--- src/rtl/cdc_pkg.sv ---
`default_nettype none
// ============================================================================
// Module      : cdc_pkg
// Description : Shared types and constants for the req/ack clock-crossing
//               source controller.
//               cdc_tx_state_t : source-side FSM states (IDLE, REQ, REL)
//               XFER_CNT_W     : width of the completed-transfer counter
// Revision    : 1.0  initial release
// ============================================================================
package cdc_pkg;

  typedef enum logic [1:0] {
    IDLE = 2'd0,
    REQ  = 2'd1,
    REL  = 2'd2
  } cdc_tx_state_t;

  localparam int XFER_CNT_W = 16;

endpackage
`default_nettype wire

--- src/rtl/half_synchronizer.sv ---
`default_nettype none
// ============================================================================
// Module      : half_synchronizer
// Description : W-stage flop synchronizer for one asynchronous level, with
//               single-cycle edge indications on the synchronized level.
//               No reset: the chain simply flushes to the input level.
// Ports       : clk        in   destination clock (posedge)
//               d          in   asynchronous level
//               out        out  synchronized level, follows d after W edges
//               rise_edge  out  1 for the first cycle out is 1 after a 0
//               fall_edge  out  1 for the first cycle out is 0 after a 1
// Parameters  : W  number of synchronizer stages (W >= 2)
// Revision    : 1.0  initial release
// ============================================================================
module half_synchronizer #(
  parameter int W = 3
) (
  input  logic clk,
  input  logic d,
  output logic out,
  output logic rise_edge,
  output logic fall_edge
);

  logic [W-1:0] r_sync;
  logic         r_out_q;

  always_ff @(posedge clk) begin
    r_sync  <= {r_sync[W-2:0], d};
    r_out_q <= r_sync[W-1];
  end

  assign out       = r_sync[W-1];
  assign rise_edge = r_sync[W-1] & ~r_out_q;
  assign fall_edge = ~r_sync[W-1] & r_out_q;

endmodule
`default_nettype wire

--- src/rtl/cdc_req_ack_tx.sv ---
`default_nettype none
// ============================================================================
// Module      : cdc_req_ack_tx
// Description : Source-side controller for a 4-phase level req/ack crossing.
//               Accepts one word on a valid/ready port, holds it on x_data,
//               raises x_req, waits for the synchronized acknowledge, then
//               drops x_req and waits for the acknowledge to return low.
//               An optional timeout abandons a request that is never acked.
// Ports       : aclk      in   clock, all logic on posedge
//               aresetn   in   asynchronous active-low reset
//               s_valid   in   word offered
//               s_ready   out  word accepted when s_valid & s_ready
//               s_data    in   word to transfer
//               x_req     out  request level to far domain
//               x_data    out  held word, stable while x_req = 1
//               x_ack     in   acknowledge level from far domain (async)
//               to_limit  in   aclk cycles allowed in REQ, 0 disables
//               err_clr   in   clears err
//               done      out  1-cycle pulse, word acknowledged
//               timeout   out  1-cycle pulse, request abandoned
//               err       out  sticky timeout flag
//               xfer_cnt  out  completed transfers, wraps
// Parameters  : DW      data width
//               SYNC_W  acknowledge synchronizer depth
//               TO_W    timeout counter width
// Revision    : 1.0  initial release
// ============================================================================
module cdc_req_ack_tx
  import cdc_pkg::*;
#(
  parameter int DW     = 32,
  parameter int SYNC_W = 3,
  parameter int TO_W   = 16
) (
  input  logic                  aclk,
  input  logic                  aresetn,
  input  logic                  s_valid,
  output logic                  s_ready,
  input  logic [DW-1:0]         s_data,
  output logic                  x_req,
  output logic [DW-1:0]         x_data,
  input  logic                  x_ack,
  input  logic [TO_W-1:0]       to_limit,
  input  logic                  err_clr,
  output logic                  done,
  output logic                  timeout,
  output logic                  err,
  output logic [XFER_CNT_W-1:0] xfer_cnt
);

  localparam logic [TO_W-1:0]       c_to_one   = TO_W'(1);
  localparam logic [XFER_CNT_W-1:0] c_xfer_one = XFER_CNT_W'(1);

  cdc_tx_state_t         r_state;
  logic                  r_x_req;
  logic [DW-1:0]         r_x_data;
  logic                  r_done;
  logic                  r_timeout;
  logic                  r_err;
  logic [XFER_CNT_W-1:0] r_xfer_cnt;
  logic [TO_W-1:0]       r_cnt;

  logic w_ack_s;
  logic w_ack_r;
  logic w_ack_f;
  logic w_to_hit;
  logic w_unused;

  half_synchronizer #(
    .W (SYNC_W)
  ) u_ack_sync (
    .clk       (aclk),
    .d         (x_ack),
    .out       (w_ack_s),
    .rise_edge (w_ack_r),
    .fall_edge (w_ack_f)
  );

  // The FSM acts on the synchronized level; the edge strobes are kept on the
  // synchronizer for observation but are not needed here.
  assign w_unused = w_ack_r ^ w_ack_f;

  // Last permitted REQ cycle; a zero limit never matches.
  assign w_to_hit = (to_limit != '0) && (r_cnt == (to_limit - c_to_one));

  // A stale acknowledge (e.g. reset while the far side was still acking)
  // keeps the port closed until the far side has released.
  always_comb begin
    s_ready = (r_state == IDLE) && !w_ack_s;
  end

  always_ff @(posedge aclk or negedge aresetn) begin
    if (!aresetn) begin
      r_state    <= IDLE;
      r_x_req    <= 1'b0;
      r_x_data   <= '0;
      r_done     <= 1'b0;
      r_timeout  <= 1'b0;
      r_err      <= 1'b0;
      r_xfer_cnt <= '0;
      r_cnt      <= '0;
    end else begin
      r_done    <= 1'b0;
      r_timeout <= 1'b0;
      // A timeout below in the same cycle overrides this clear.
      if (err_clr) begin
        r_err <= 1'b0;
      end

      case (r_state)
        IDLE: begin
          if (s_valid && s_ready) begin
            r_x_data <= s_data;
            r_x_req  <= 1'b1;
            r_cnt    <= '0;
            r_state  <= REQ;
          end
        end

        REQ: begin
          // Acknowledge takes priority over a coincident timeout.
          if (w_ack_s) begin
            r_x_req    <= 1'b0;
            r_done     <= 1'b1;
            r_xfer_cnt <= r_xfer_cnt + c_xfer_one;
            r_state    <= REL;
          end else if (w_to_hit) begin
            r_x_req   <= 1'b0;
            r_timeout <= 1'b1;
            r_err     <= 1'b1;
            r_state   <= REL;
          end else begin
            r_cnt <= r_cnt + c_to_one;
          end
        end

        REL: begin
          // Also absorbs a late acknowledge after a timeout.
          if (!w_ack_s) begin
            r_state <= IDLE;
          end
        end

        default: begin
          r_state <= IDLE;
        end
      endcase
    end
  end

  assign x_req    = r_x_req;
  assign x_data   = r_x_data;
  assign done     = r_done;
  assign timeout  = r_timeout;
  assign err      = r_err;
  assign xfer_cnt = r_xfer_cnt;

endmodule
`default_nettype wire

--- config.mk ---
export PLATFORM = ihp-sg13g2
export DESIGN_NAME = cdc_req_ack_tx
export DESIGN_NICKNAME = d
export VERILOG_FILES = /design/src/rtl/cdc_pkg.sv /design/src/rtl/half_synchronizer.sv /design/src/rtl/cdc_req_ack_tx.sv
export SDC_FILE = /design/constraint.sdc
export NUM_CORES = 1
export LEC_CHECK = 0
export ABC_AREA = 0
export BUFFER_PORTS_ARGS = -buffer_cell sg13g2_buf_2
export CORE_MARGIN = 22
export CORE_UTILIZATION = 35
export CTS_CLUSTER_DIAMETER = 200
export DETAILED_ROUTE_END_ITERATION = 8
export GPL_TIMING_DRIVEN = 0
export HOLD_SLACK_MARGIN = 0.12
export SYNTH_ARGS = -nofsm -noshare
export SYNTH_HDL_FRONTEND = slang
export SYNTH_SLANG_ARGS = --single-unit
--- constraint.sdc ---
create_clock -name aclk -period 2.1 [get_ports aclk]
set_clock_uncertainty 0.05 [all_clocks]
set_input_delay 0.42 -clock aclk [delete_from_list [all_inputs] [get_ports aclk]]
set_output_delay 0.42 -clock aclk [all_outputs]
set_load 0.1 [all_outputs]
Word level (Yosys, flattened, before mapping). Cells that the tools add are included. Widths: inputs -> output; s select.

Bits in registers: 73. Bits in latches: 0. Memory bits (writable): 0. ROM bits: 0. Logic and storage cells: 54. Memories kept: 0.

Add/subtract/negate cells: 3. Multiply operators: 0. Divide/modulo/power cells: 0. Order comparisons: 0. Equality and inequality tests: 8. Shifts and indexed selects: 0. Muxes and demuxes: 22. Bitwise gates (word level): 0. Reduce and logical (&&, ||, !) cells: 12.

Operator list (count): $mux 16 (3); $add 16x1->16 const B (2); $pmux 16 s2 (1); $eq 16x16->1 (1); $reduce_bool 16->1 (1); $sub 16x1->16 const B (1); $mux 1 (12); $mux 2 (4); $ne 2x2->1 const B (3); $pmux 2 s3 (1); $reduce_and 3->1 (2); $reduce_and 2->1 (2); $reduce_and 4->1 (1); $logic_and 1x1->1 (3); $ne 3x2->1 const B (1); $eq 2x1->1 const B (1); $eq 2x2->1 const B (1); $logic_not 2->1 (1); $ne 2x1->1 const B (1); $pmux 1 s2 (1); $reduce_bool 2->1 (1); $logic_not 1->1 (1).

Logic depth before layout (Yosys ltp). Gate-level depths: netlist of run 1.

Depth after elaboration: 6. Mapped depth: 12. Gate-level depth less buffers: 8.

Modules after synthesis. A second synthesis of run 1 with hierarchy kept.

Cells, all modules: 338. Area total of the unflattened synthesis: 6684.1 sq um.

Modules (own cells, without submodules): cdc_req_ack_tx (instances 1, cells each 331, area an instance 6462.7 sq um); half_synchronizer (instances 1, cells each 7, area an instance 221.4 sq um).

Least setup slack after synthesis of run 1. Ideal clock, no wire load.

Path kind: register to register. From: reg r_state[0]. To: reg r_x_data[10], in the netlist x_data[10]. Library setup time: 0.124 ns. Arrival: 1.818 ns. Required time: 1.926 ns. Slack: 0.108 ns. Stages on the path, launching flop included: 6. Clock period less this slack: 1.992 ns. Cells stage by stage: dfrbpq_1 > nor3_1 > nand2_1 > buf_1 > buf_1 > mux2_1.

Word-level cells in the longest chain between the ends: 4.

Ends and longest elaborated chain: from (decl) (RTL line cdc_req_ack_tx.sv:54) `cdc_tx_state_t r_state;`; from (signal assigned) (RTL line cdc_req_ack_tx.sv:94) `r_state <= IDLE;`; from (signal assigned) (RTL line cdc_req_ack_tx.sv:116) `r_state <= REQ;`; from (signal assigned) (RTL line cdc_req_ack_tx.sv:126) `r_state <= REL;`; $logic_not 2->1 (RTL line cdc_req_ack_tx.sv:89) `s_ready = (r_state == IDLE) && !w_ack_s;`; $logic_and 1x1->1 (RTL line cdc_req_ack_tx.sv:89); via s_ready (RTL line cdc_req_ack_tx.sv:38) `output logic s_ready,`; $logic_and 1x1->1 (RTL line cdc_req_ack_tx.sv:112) `if (s_valid && s_ready) begin`; $reduce_and 2->1 (no line); to (signal assigned) (RTL line cdc_req_ack_tx.sv:113) `r_x_data <= s_data;`; to (decl) (RTL line cdc_req_ack_tx.sv:56) `logic [DW-1:0] r_x_data;`.

The timed path passes the listed nets, and every way through them passes these cells. A chain may end at the register's enable or synchronous reset.

Worst setup path after layout of run 1.
From: in to_limit[0]. To: reg r_cnt[7].

Word-level cells in the longest chain between the ends: 5. Elaborated cells between the ends (all ways): 6. Classes of those cells: add/sub: 1; eq/ne: 2; reduce/logical: 3.

Ends and longest elaborated chain: from (decl) (RTL line cdc_req_ack_tx.sv:43) `input logic [TO_W-1:0] to_limit,`; $sub 16x1->16 (RTL line cdc_req_ack_tx.sv:84) `assign w_to_hit = (to_limit != '0) && (r_cnt == (to_limit - c_to_one));`; $eq 16x16->1 (RTL line cdc_req_ack_tx.sv:84); $logic_and 1x1->1 (*) (RTL line cdc_req_ack_tx.sv:84); $ne 2x2->1 (no line) (*); $reduce_and 4->1 (no line) (*); to (signal assigned) (RTL line cdc_req_ack_tx.sv:133) `r_cnt <= r_cnt + c_to_one;`; to (decl) (RTL line cdc_req_ack_tx.sv:61) `logic [TO_W-1:0] r_cnt;`.

Every way passes the cells marked *; elsewhere a longest branch is shown, timed or not.

==> flow_summary.ini, run 1 <==
[worst_setup_path]
setup.worst_path.class = input port to flip-flop
crit_path_start_kind = input port
worstPathRequired_ns = 2.21
worstPathArrival_ns = 2.09
setup.worst_path.start = to_limit[0]
endpoint_kind = flip-flop
critPathMaxFanout = 8
timing.rr.start = r_cnt[8]

[synthesis]
synth.avg_cell_area_um2 = 17.9
dominantRegCellSynth = dfrbpq_1
synth.ff_latch_count = 73
synth.lib_cells_used.distinct = 34
synth_top_area_share_pct = 48.8
synth.most_common_cell = dfrbpq_1
yosys.area_share.xor_xnor_pct = 6.13
synth_comb_area_leader = simple AND/OR/NAND/NOR gates
synth.mux.area_fraction_pct = 9.15
synth.cells.most_frequent = dfrbpq_1, mux2_1, nand3_1, buf_1, nand2_1
synth_compound_gate_area_share_pct = 5.41
cell_area_after_technology_mapping_um2 = 7340
synthCells = 409
synth_warnings = 1
sequential_share_of_the_synthesized_area_pct = 48.8
synthSimpleGateAreaFrac_pct = 24.2
synthDominantAreaCellType = dfrbpq_1
yosys-top-cells-area = dfrbpq_1, mux2_1, xnor2_1, nand3_1, nand4_1

[grt]
global_route.usage.metal2_pct = 15.0
global_route_wire_length_before_repair_um = 25100
globalRouteOverflowTotal = 0
antenna_found_initial = 0
grt_util_metal4_pct = 0.125
vias_in_the_first_global_route = 3656
globalRoute.busiestLayer = Metal2
largest_net_degree_at_the_start_of_global_routing = 17
global_route_metal3_utilization_pct = 9.86
global_route.usage.total_pct = 6.10

[placed_design]
placed_area_um2 = 8530
buffer_ports.inserted = 102
detailedPlacementHpwl_um = 12800
place_congestion = 0.567

[timing]
slew_headroom_pct = 86.9
period_minus_slack_ns = 1.98
timing.final.max_slew_violations = 0
tightestPinTransition_ns = 0.329
rsz0062_at_grt = no
final.hold.worst_slack_ns = 0.140
timing_hold_violations_final = 0
max_freq_mhz = 506
final_min_period_over_clock_period_pct = 94.2
fanout_violations = 1
tns_ns = 0
report.final.setup_viol = 0

[power]
power.sequential.fraction_pct = 40.3
irDropWorstVdd_mv = 5.37
switching_share_pct = 34.0
power.internal_uw = 4150
p_clk_share_pct = 25.7
power_per_cell_area_nw_per_um2 = 672
power.leakage_uw = 0.774
share_comb_of_total_power_pct = 34.0
p_switching_uw = 2140

[cts]
tritoncts = built
cts-buffers-inserted = 17
cts-htree-levels = 4
clock_sinks = 73
cts_root_buf = buf_8
cts_hold_buf = 0
max-clock-path-buffers = 2
clkLatencyLatePin_ns = 0.29
path_clk_slew_ns = 0.03

[worst_hold_path]
holdCritPathClass = flip-flop to flip-flop
min-delay-start = u_ack_sync.r_sync[1]

[routing]
route.final.wire_length_um = 16300
route.detailed.wl_per_inst_um = 28.3
route.metal4.wl_um = 432
vias = 3557
post_drt_via_cell_ratio = 6.20
iteration_count_of_the_initial_detailed_routing_pass = 6
initialDrtViolationCount = 209
dr_wl_metal3_um = 7360
final_antenna_net_count = 0
post-route-drc-count = 0
wl_metal2_um = 8480

[job]
drv_cap = 0

[floorplanning]
n_tap_cell = 0
fp.coreArea_um2 = 20800
floorplan.io_pins = 106
chipHeight_um = 189
std_cell_rows = 38
die_w_um = 189
floorplan.initialDensity_pct = 35.3
dieArea_um2 = 35600

[status]
failing_checks = fanout limit
run_status = complete, but fails checks

[layout]
finalCoreUtilization_pct = 45.2
layout.nets = 622
area_delta_synth_final_pct = 27.8
diodes = 0
final_cell_area_um2 = 9370
layout_cell_share_with_drive_strength_beyond_1_pct = 25.3
[metal layers]
| layer | part of all wire [%] | up-vias |
|---|---|---|
| Metal1 | - | 1835 |
| Metal2 | 52 | 1635 |
| Metal3 | 45 | 87 |
| Metal4 | 2.7 | 0 |
| Metal5 | 0 | - |
[cell type report]
type | instances | area (um^2)
Buffer | 39 | 386
Clock buffer | 17 | 749
Multi-Input combinational cell | 283 | 3310
Sequential cell | 73 | 3580
Tie cell | 3 | 21.8
Fill cell | 1232 | 11400
Clock inverter | 7 | 38.1
Inverter | 13 | 70.8
Timing Repair Buffer | 139 | 1220
[flip-flops by register name, summed over array words and instances (netlist names)]
register           cells
r_state                2
err                    1
u_ack_sync.r_sync      3
xfer_cnt              16
r_cnt                 16
timeout                1
x_data                32
done                   1
x_req                  1
[layout by cell type (no fill, tap or decap), types with 4 or more instances in the layout]
master    count
buf_2       107
dfrbpq_1     73
buf_1        60
mux2_1       37
nand3_1      33
nand2_1      23
xnor2_1      21
inv_1        20
nand4_1      20
and2_1       18
buf_16       16
nor4_1       15
a22oi_1      15
o21ai_1      15
nor2_1       14
nor3_1       10
xor2_1       10
nand3b_1      9
buf_4         7
nor4_2        6
or4_1         6
buf_8         5
nand2b_1      4
or2_1         4
nor2b_1       4
a21o_1        4
[cell families (layout without fill, tap and decap cells)]
group           count (synthesis)  count (layout)
xor+xnor                       31              31
buf+inv                        52             215
other cells                     1               3
simple gates                  177             177
mux                            37              37
compound gates                 38              38
flops                          73              73
[what timing repair did]
action / CTS / global route
setup buffers: 2 / 0
gates resized for setup: 3 / 5
setup endpoints to repair: 13 / 14
pin swaps: 2 / 4
[worst max-delay path: stages]
cell and delay [ns]:
buf_2 0.09, nor4_2 0.17, and4_2 0.25, buf_8 0.09, buf_4 0.10, and4_1 0.16, nor4_1 0.05, or3_1 0.18
buf_8 0.10, nor2_2 0.07, buf_8 0.09, buf_4 0.11, mux2_1 0.18, nand4_1 0.04
[power by group through the flow]
stage | sequential (uW) | clock [uW] | combinational [uW]
2_1_floorplan | 3450 | 0 | 724
3_3_place_gp | 2540 | 0 | 2060
3_5_place_dp | 2550 | 0 | 2140
4_1_cts | 2540 | 1650 | 2150
5_1_grt | 2570 | 1700 | 2260
6_report | 2540 | 1620 | 2140
[per-stage QoR]
stage	total power, uW	instances	setup slack (ns)
floorplan	4170	411	0.108
global placement	4610	513	-0.0851
detailed placement	4690	548	-0.473
CTS	6340	574	0.0206
global route	6530	574	0.0116
finish	6290	574	0.123
[worst paths after layout]
check	slack (ns)	cells after the start	end
worst min register to register	0.14	0	u_ack_sync.r_sync[2]
worst min-delay path	0.14	0	u_ack_sync.r_sync[2]
worst max register to register	0.19	13	r_cnt[7]
min in group asynchronous	0.59	3	xfer_cnt[9]
max in group asynchronous	0.89	5	xfer_cnt[10]
worst max-delay path	0.12	14	r_cnt[7]
No activity file was read; power rests on OpenSTA's default activity.
==> run 2: changes to the inputs <==
CORE_UTILIZATION = 55   (was 35)
PLACE_DENSITY = 0.82   (was unset)
==> run 2 against run 1 <==
  * The run still ends with fanout limit unresolved
  * Non-clock buffer count up 1
  * Sequential share of layout area increased by 1.6 points
  * Register-to-register slack about the same
  * Hold slack better by 0.0043 ns
  * Count of clock-buffer cells in the layout is the same
  * Critical endpoint unchanged
  * Largest cell class unchanged
  * Highest routed layer unchanged
==> flow_summary.ini, run 2 (synthesis results as in run 1) <==
[cts]
clock_sinks = 73
cts_root_buf = buf_4
clkLatencyLatePin_ns = 0.33
cts-buffers-inserted = 17
max-clock-path-buffers = 2
cts-htree-levels = 4
tritoncts = built
path_clk_slew_ns = 0.03

[layout]
diodes = 0
finalCoreUtilization_pct = 68.9
layout_common_cells = buf_2, dfrbpq_1, buf_1
layout.filler_cells = 607
area_delta_synth_final_pct = 22.7
layout_cell_share_with_drive_strength_beyond_1_pct = 25.0
largest_reg_flops = 32
mostFrequentLayoutCell = buf_2
layout.nets = 623

[worst_setup_path]
setup.worst_path.start = to_limit[7]
worstPathRequired_ns = 2.26
worst_r2r_endpoint = r_cnt[7]
worstRegToRegCells = 13
crit_path_start_kind = input port
setup.worst_path.class = input port to flip-flop
endpoint_kind = flip-flop
critPathMaxFanout = 8
timing.rr.start = r_cnt[8]
worstPathArrival_ns = 2.15
regToRegSetupSlack_ns = 0.18

[placed_design]
detailedPlacementHpwl_um = 12800
pre_cts_ws_ns = -0.500
buffer_ports.inserted = 102
place_congestion = 0.594

[power]
switching_share_pct = 36.6
share_comb_of_total_power_pct = 38.2
power.sequential.fraction_pct = 44.9
p_clk_share_pct = 16.9
irDropWorstVdd_mv = 8.81
power_per_cell_area_nw_per_um2 = 629
p_switching_uw = 2070
power.internal_uw = 3590
power.leakage_uw = 0.316

[worst_hold_path]
worst_hold_path.endpoint = u_ack_sync.r_sync[1]
holdCritPathClass = flip-flop to flip-flop
min-delay-start = u_ack_sync.r_sync[0]
hold_path_depth = 0

[floorplanning]
fp.coreArea_um2 = 13100
chipHeight_um = 159
std_cell_rows = 30
floorplan.initialDensity_pct = 56.2
floorplan.io_pins = 106
n_tap_cell = 0
dieArea_um2 = 25400
die_w_um = 159

[grt]
antenna_found_initial = 0
vias_in_the_first_global_route = 3709
global_route_wire_length_before_repair_um = 25500
global_route.usage.total_pct = 8.69
largest_net_degree_at_the_start_of_global_routing = 17
globalRouteOverflowTotal = 0

[routing]
route.final.wire_length_um = 16200
iteration_count_of_the_initial_detailed_routing_pass = 4
vias = 3701
initialDrtViolationCount = 197
route.detailed.wl_per_inst_um = 28.1
post-route-drc-count = 0
post_drt_via_cell_ratio = 6.44
final_antenna_net_count = 0

[timing]
fanout_violations = 1
report.final.setup_viol = 0
rsz0062_at_grt = no
worst_slack_ns = 0.103
final_min_period_over_clock_period_pct = 95.1
timing.final.max_slew_violations = 0
tightestPinTransition_ns = 0.335
max_freq_mhz = 501
slew_headroom_pct = 86.7
tns_ns = 0
timing_hold_violations_final = 0
period_minus_slack_ns = 2.00

[job]
drv_cap = 0

[status]
failing_checks = fanout limit
run_status = complete, but fails checks
[run 2: how the worst max path moves through the flow]
stage / end / slack, ns / depth (start not counted)
after floorplan: x_data[10] / 0.11 / 5
after global placement: r_cnt[5] / -0.07 / 12
after detailed placement: r_cnt[5] / -0.50 / 14
after CTS: r_cnt[5] / 0.002 / 14
after global routing: r_cnt[7] / 0.008 / 14
final: r_cnt[7] / 0.10 / 14
[run 2: through the flow]
| stage | hold slack, ns | total power [uW] | cell area, um^2 | cells |
|---|---|---|---|---|
| floorplan | 0.134 | 4170 | 7350 | 411 |
| finish | 0.144 | 5660 | 9000 | 575 |
| detailed placement | 0.136 | 4700 | 8530 | 548 |
| CTS | 0.145 | 5670 | 9000 | 575 |
| global route | 0.147 | 5870 | 9000 | 575 |
| global placement | 0.134 | 4600 | 8280 | 513 |
[run 2: timing repair]
action / in CTS / in global routing
hold buffers: 1 / 0
endpoints found under the hold margin: 1 / 0
setup buffers: 2 / 0
setup endpoints to repair: 14 / 14
resized for setup: 1 / 3
pin swaps: 2 / 0
[run 2: worst max-delay path: stages]
cell and delay, ns:
buf_2 0.07, nor4_2 0.17, buf_1 0.15, nand4_1 0.12
buf_4 0.12, nor4_1 0.21, nor4_2 0.09, or3_1 0.17
buf_8 0.10, nor2_2 0.07, buf_8 0.09, buf_2 0.13
mux2_1 0.19, nand4_1 0.04
[run 2: cell type report]
type | count | area (um^2) | area share [%]
Inverter | 13 | 70.8 | 0.786
Sequential cell | 73 | 3580 | 39.7
Clock buffer | 17 | 392 | 4.35
Timing Repair Buffer | 140 | 1220 | 13.5
Buffer | 39 | 386 | 4.29
Clock inverter | 7 | 38.1 | 0.423
Multi-Input combinational cell | 283 | 3300 | 36.7
Tie cell | 3 | 21.8 | 0.242
[run 2: power groups by stage]
stage / logic, uW / registers (uW) / clock network [uW]
4_1_cts: 2160 / 2540 / 970
3_5_place_dp: 2150 / 2560 / 0
2_1_floorplan: 724 / 3450 / 0
3_3_place_gp: 2060 / 2540 / 0
5_1_grt: 2270 / 2570 / 1030
6_report: 2160 / 2540 / 959
[run 2: layer usage]
metal   wire [um]  GRT usage [%]
Metal5          0              0
Metal3       6950           13.1
Metal4        765         0.0711
Metal2       8470           22.7
